==> src/rtl/ifetch_prefetch.sv <==
// Sequential instruction prefetch queue between the pipeline fetch port and the ITCM.
// Optional hit/redirect counters are built when PREFETCH_STATS_EN is defined.
module ifetch_prefetch #(
  parameter int unsigned DEPTH  = 4,
  parameter int unsigned ADDR_W = 32
) (
  input  logic              clock,
  input  logic              reset,
  input  logic [ADDR_W-1:0] cpu_addr,
  input  logic              cpu_rd,
  output logic [31:0]       cpu_rd_data,
  output logic              cpu_waitrequest,
  output logic [ADDR_W-1:0] mem_addr,
  output logic              mem_rd,
  input  logic [31:0]       mem_rd_data,
  input  logic              mem_waitrequest
`ifdef PREFETCH_STATS_EN
  ,
  output logic [31:0]       stat_hits,
  output logic [31:0]       stat_misses
`endif
);

  localparam int unsigned DATA_W = 32;
  localparam int unsigned PTR_W  = $clog2(DEPTH);
  localparam int unsigned CNT_W  = PTR_W + 1;

  typedef enum logic [1:0] {
    IDLE,
    REDIRECT,
    STREAM
  } state_t;

  state_t              state, state_nxt;
  logic [DATA_W-1:0]   fifo_q [DEPTH];
  logic [PTR_W-1:0]    wr_ptr, rd_ptr;
  logic [CNT_W-1:0]    count;
  logic [ADDR_W-1:0]   head_addr, fetch_ptr;
  logic [ADDR_W-1:0]   cpu_word;
  logic                addr_match;
  logic                hit, redirect, push;
  logic                unused_addr_bits;

  // Byte offset within a word is don't-care for fetches.
  assign cpu_word         = {cpu_addr[ADDR_W-1:2], 2'b00};
  assign unused_addr_bits = ^cpu_addr[1:0];
  assign addr_match       = (cpu_word == head_addr);

  assign mem_addr    = fetch_ptr;
  assign cpu_rd_data = (count != '0) ? fifo_q[rd_ptr] : '0;

  always_ff @(posedge clock) begin
    if (reset) state <= IDLE;
    else       state <= state_nxt;
  end

  // Next state, ITCM strobe and the combinational hit handshake.
  always_comb begin
    state_nxt       = state;
    mem_rd          = 1'b0;
    cpu_waitrequest = 1'b1;
    hit             = 1'b0;
    redirect        = 1'b0;
    push            = 1'b0;
    case (state)
      IDLE: begin
        if (cpu_rd) begin
          redirect  = 1'b1;
          state_nxt = REDIRECT;
        end
      end
      REDIRECT: begin
        mem_rd = 1'b1;
        if (!mem_waitrequest) begin
          push      = 1'b1;
          state_nxt = STREAM;
        end
      end
      STREAM: begin
        mem_rd = (count < CNT_W'(DEPTH));
        if (cpu_rd && !addr_match) begin
          // Non-sequential fetch: any beat landing this cycle is stale.
          redirect  = 1'b1;
          state_nxt = REDIRECT;
        end else begin
          push = mem_rd && !mem_waitrequest;
          if (cpu_rd && (count != '0)) begin
            hit             = 1'b1;
            cpu_waitrequest = 1'b0;
          end
        end
      end
      default: state_nxt = IDLE;
    endcase
  end

  // Queue pointers and the head/fetch address pair.
  always_ff @(posedge clock) begin
    if (reset) begin
      wr_ptr    <= '0;
      rd_ptr    <= '0;
      count     <= '0;
      head_addr <= '0;
      fetch_ptr <= '0;
    end else if (redirect) begin
      wr_ptr    <= '0;
      rd_ptr    <= '0;
      count     <= '0;
      head_addr <= cpu_word;
      fetch_ptr <= cpu_word;
    end else begin
      if (push) begin
        wr_ptr    <= wr_ptr + PTR_W'(1);
        fetch_ptr <= fetch_ptr + ADDR_W'(4);
      end
      if (hit) begin
        rd_ptr    <= rd_ptr + PTR_W'(1);
        head_addr <= head_addr + ADDR_W'(4);
      end
      count <= count + CNT_W'(push) - CNT_W'(hit);
    end
  end

  always_ff @(posedge clock) begin
    if (push) fifo_q[wr_ptr] <= mem_rd_data;
  end

`ifdef PREFETCH_STATS_EN
  // Saturating event counters.
  always_ff @(posedge clock) begin
    if (reset) begin
      stat_hits   <= '0;
      stat_misses <= '0;
    end else begin
      if (hit && !(&stat_hits))        stat_hits   <= stat_hits + 32'(1);
      if (redirect && !(&stat_misses)) stat_misses <= stat_misses + 32'(1);
    end
  end
`endif

endmodule
==> config.mk <==
export PLATFORM = asap7
export DESIGN_NAME = ifetch_prefetch
export DESIGN_NICKNAME = d
export VERILOG_FILES = /design/src/rtl/ifetch_prefetch.sv
export SDC_FILE = /design/constraint.sdc
export NUM_CORES = 1
export LEC_CHECK = 0
export ABC_CLOCK_PERIOD_IN_PS = 910
export BUFFER_PORTS_ARGS = -buffer_cell BUFx4_ASAP7_75t_R
export CAP_MARGIN = 5
export CORE_ASPECT_RATIO = 1.2
export CORE_MARGIN = 3
export CORE_UTILIZATION = 30
export CORNER = TC
export CTS_CLUSTER_SIZE = 24
export DETAILED_ROUTE_END_ITERATION = 10
export PLACE_DENSITY = 0.47
export RECOVER_POWER = 25
export SETUP_SLACK_MARGIN = 50.0
export SYNTH_ARGS = -nofsm -noshare
export SYNTH_HDL_FRONTEND = slang
export SYNTH_SLANG_ARGS = --single-unit
==> constraint.sdc <==
# times in ps, capacitances in fF
create_clock -name clock -period 910 [get_ports clock]
set_input_delay 182 -clock clock [delete_from_list [all_inputs] [get_ports clock]]
set_output_delay 182 -clock clock [all_outputs]
set_load 1 [all_outputs]
## Word level (Yosys, flattened, before mapping)

Memory sizes are Yosys's and may differ from the RTL's. A register that Yosys moved wholly into a read port is not among the register bits.
Index checks and enable logic that the tools add are counted.
W data, S select, Z words.

| operators by class | value |
|---|---|
| $mul | 0 |
| $lt $le $gt $ge | 1 |
| reduce and logical (&&, ||, !) cells | 11 |
| bitwise gates (word level) | 0 |
| add/sub/neg operators | 6 |
| equality and inequality tests | 6 |
| divide/modulo/power cells | 0 |
| shift-type cells | 0 |
| mux-type cells | 26 |

Operators with widths:

| cell | count |
|---|---|
| $mux W32 | 5 |
| $add A32 B3 Y32 const B | 2 |
| $eq A32 B32 Y1 | 1 |
| $mux W1 | 12 |
| $mux W2 | 5 |
| $ne A2 B2 Y1 const B | 3 |
| $pmux W1 S2 | 3 |
| $pmux W2 S3 | 1 |
| $add A2 B1 Y2 const B | 2 |
| $reduce_bool A2 Y1 | 2 |
| $add A3 B1 Y3 | 1 |
| $logic_and A1 B1 Y1 | 3 |
| $lt A3 B3 Y1 const B | 1 |
| $reduce_and A3 Y1 | 1 |
| $reduce_bool A3 Y1 | 1 |
| $sub A3 B1 Y3 | 1 |
| $eq A2 B1 Y1 const B | 1 |
| $eq A2 B2 Y1 const B | 1 |
| $logic_not A1 Y1 | 2 |
| $logic_not A2 Y1 | 1 |
| $reduce_or A2 Y1 | 1 |

| storage, ports and cells | value |
|---|---|
| RAM bits | 128 |
| input bits | 68 |
| bits in read-only memories | 0 |
| output and inout bits | 66 |
| latch bits | 0 |
| register bits | 73 |
| memories | 1 |

Memory list:

| name | depth | bits a word | rd ports | clocked after Yosys merged registers in | write ports | line | RTL |
|---|---|---|---|---|---|---|---|
| fifo_q | 4 | 32 | 1 | 1 | 1 | 35 | `logic [DATA_W-1:0] fifo_q [DEPTH];` |

## Logic depth before layout (Yosys ltp)

| depth | value |
|---|---|
| depth after elaboration | 7 |
| depth in mapped cells | 12 |

## Worst setup path before layout

Ideal clock, no wire load.

| timing path | value |
|---|---|
| kind | in2out |
| from | input port cpu_addr[8] |
| to | output port cpu_waitrequest |
| setup slack | 309.2 ps |
| stages on the path | 6 |
| buffers on the path | 0 |
| data required time | 728.0 ps |
| arrival | 418.8 ps |
| cell sequence | XNOR2x2 -> OR4x1 -> OR4x1 -> OR3x1 -> NOR2x2 -> INVx2 |

| on the way | value |
|---|---|
| word-level cells in the longest chain between the ends | 5 |

RTL lines:

| element | line | RTL |
|---|---|---|
| start: declaration | 9 | `input logic [ADDR_W-1:0] cpu_addr,` |
| $eq A32 B32 Y1 | 47 | `assign addr_match = (cpu_word == head_addr);` |
| $logic_not A1 Y1 | 81 | `if (cpu_rd && !addr_match) begin` |
| $logic_and A1 B1 Y1 | 81 |  |
| $mux W1 | 81 |  |
| $mux W1 | 65 | `case (state)` |
| end: declaration | 12 | `output logic cpu_waitrequest,` |

Every way passes these cells.

## Final worst setup path

Ends and elaborated chain as after synthesis.

==> metrics <==
status=completed; WL per Instance=around 2.6 um; FP Rows=just over 90; global-route wire length before repair=roughly 5900 um; Logic pwr share=between 10% and 20%; Slew @ Worst Pin=approximately 250 ps; Worst Setup Path Type=in2out; boundary pin count=134; internal power=between 0.0005 and 0.0006 W; largest net degree at the start of global routing=between 100 and 150; Layout Utilization=35.1%; Async SR Flop Fraction=0%; Via density=around 7; Clk Latency, worst-skew pair=84 ps; Placed Area=approximately 170 um2; Die X=around 27 um; worst setup path end=cpu_waitrequest; chip height=a little over 30 um; final setup margin=roughly 170 ps; Synth-to-Final Area Change=14.3%; Main synth FF type=DFFHQNx1; Routed Antenna Nets=0; placed cell count=1502; Yosys warning count=1; Max Cap Violations=0; vias in the first global route=~9900; Worst-path clk slew=16 ps; Max Root-Sink Buffers=2; Finished Layout Cells=between 1500 and 2000; worst setup path start=cpu_addr[8]; CTS Sinks=just under 200; switching share of total power=about a quarter; Syn Std Cell Area=approximately 160 um2; fin crit period=roughly 740 ps; GRT Util Overall=5.68%; R2R setup slack=approximately 360 ps; ranking of synthesized cells by area=DFFHQNx1 (37%), NOR2x1 (8.3%), OA21x2 (7.4%); max_slew headroom=between 20% and 30%; Initial Util=around 30%; sequential element share of the synthesized area=37.0%; GPL Wtd Cong=between 0.5 and 0.6; core area=around 510 um2; post-synth cell types=35; TritonCTS Buffers=17; Hold Path Class=reg2reg; number of setup buffers added after CTS=0; clock skew=between 8 and 9 ps; commonest cells after routing, fill and taps aside=DFFHQNx1 (198), NOR2x1 (150), BUFx4 (129); via count=between 10000 and 15000; Initial DRT Pass Iterations=4; grt ovf=0; setup violators final=0; CTS root buf=BUFx8; H-tree levels=4; Port Buffers=approximately 130; Adder-Cell Fraction of Synth Area=less than 1%; top cell type's share of synthesized area=between 30 and 40%; die area=834 um2; # nets final=about 1400; DP Worst Slack=about 200 ps; post-synthesis compound-gate area fraction=between 20 and 30%; Starting DRT DRC Count=222; Worst VDD drop=0.00228 V; PwrDens=roughly 4300 nW/um2; CP Capture Type=primary output; critical path startpoint category=input port; share of layout cells above drive strength 1=between 30% and 40%; Setup TNS Final=0 ps; final instance area=around 180 um2; Cells after Synth=approximately 1300; sw power=a little under 0.0002 W; sequential fraction of design power=between 40 and 50%; DP Wirelength=around 2700 um; Final Cycle Share=between 80% and 90%; RSZ-0062 raised after global routing=false; number of remaining DRC errors=0; fill count=about 2500; simple logic cell fraction of the synthesized area=24.0%; critical path peak fanout=10; Clock power frac=39.6%; Reg2Reg Depth=9; hold buffer count at cts=0; #FFs+latches synth=slightly below 200; CTS tree=built; commonest non-fill, non-tap cell in the layout=DFFHQNx1; FMAX=1350 MHz; largest family of logic cells by synthesized area=compound AO/OA/AOI/OAI gates; Pleak=approximately 170 nW; routed wire length=between 3000 and 4000 um; final max-slew violation count=0; reg2reg start=head_addr[8]$_SDFFE_PP0P_; leading area contributor after synthesis=DFFHQNx1; diode count=0; XOR/XNOR share of the synthesized area=5.65%; RR Endpoint=mem_addr[10]$_SDFFE_PP0P_; WP data required=between 700 and 800 ps; final-report hold violation count=0; Post-CTS Resized=0; Mean Syn Cell Area=~0.12 um2; Data arrival, critical path=between 500 and 600 ps
sequential cells by signal, indices dropped and copies added (netlist names), named ones only:
register   flops
rd_ptr         2
fifo_q       128
wr_ptr         2
count          3
mem_addr      30
head_addr     30
state          2
synthesized netlist by cell type (all sizes together), types with 10 or more instances:
master and count:
AOI21 21, AND2 22, OR5 12, XNOR2 37
OR2 10, OR4 33, OR3 43, OA211 73
NOR2 150, AO32 28, NAND2 118, AO21 114
BUF 86, OAI21 10, INV 128, DFFHQN 199
XOR2 18, OA21 113, AND3 18
worst min path at each step:
stage / slack, ps / endpoint / from / depth (start not counted)
final: 67 / flip-flop / rd_ptr[0]$_SDFFE_PP0P_ / 2
after global routing: 69 / fifo_q[0][16]$_DFFE_PP_ / fifo_q[0][16]$_DFFE_PP_ / 2
after CTS: 68 / flip-flop / rd_ptr[0]$_SDFFE_PP0P_ / 2
after detailed placement: 67 / rd_ptr[0]$_SDFFE_PP0P_ / rd_ptr[0]$_SDFFE_PP0P_ / 2
after global placement: 67 / flip-flop / rd_ptr[0]$_SDFFE_PP0P_ / 2
after floorplan: 65 / flip-flop / rd_ptr[0]$_SDFFE_PP0P_ / 2
logic make-up (layout without fill, tap and decap cells):
logic type | count (synthesis) | after routing
simple gates | 416 | 416
compound gates | 378 | 378
buf+inv | 214 | 301
flops | 199 | 199
xor+xnor | 55 | 55
fa+ha+maj | 1 | 1
other cells | 1 | 2
stage by stage:
| step | total power, W | hold slack, ps |
|---|---|---|
| 3_5_place_dp | 0.000470 | 67.3 |
| 6_report | 0.000764 | 66.9 |
| 3_3_place_gp | 0.000470 | 66.7 |
| 5_1_grt | 0.000787 | 68.9 |
| 2_1_floorplan | 0.000441 | 65.0 |
| 4_1_cts | 0.000772 | 67.9 |
power groups by stage:
stage	logic (W)	registers (W)	clock network, W
6_report	0.000133	0.000328	0.000303
5_1_grt	0.000141	0.000329	0.000317
3_3_place_gp	0.000134	0.000336	0
2_1_floorplan	0.000109	0.000332	0
3_5_place_dp	0.000134	0.000336	0
4_1_cts	0.000135	0.000328	0.000309
final cells by class:
| cell class | count | area, um2 | share of cell area [%] |
|---|---|---|---|
| tap | 182 | 5.31 | 2.96 |
| sequential | 199 | 58.1 | 32.4 |
| tie | 2 | 0.0875 | 0.0489 |
| multi-input combinational | 850 | 86.7 | 48.4 |
| clock inverter | 8 | 1.55 | 0.863 |
| timing repair buffer | 141 | 14.2 | 7.96 |
| clock buffer | 24 | 7.54 | 4.21 |
| inverter | 128 | 5.61 | 3.13 |
routing by layer:
metal / part of all wire, % / up-vias / routed length (um) / track usage, %
M1: - / 4444 / - / -
M2: 41 / 6005 / 1630 / 12.4
M3: 45 / 457 / 1800 / 10.6
M4: 11 / 69 / 418 / 3.21
M5: 3.1 / 0 / 125 / 1.61
M6: 0 / 0 / 0 / 0
M7: 0 / - / 0 / 0
worst max-delay path, stage by stage:
cell and delay (ps):
BUFx4 23, XNOR2x2 38, OR4x1 51, OR4x1 50, OR3x1 56, NOR2x1 67
INVx2 43, BUFx4 41
Note: power is estimated with default switching activity, not from simulation.
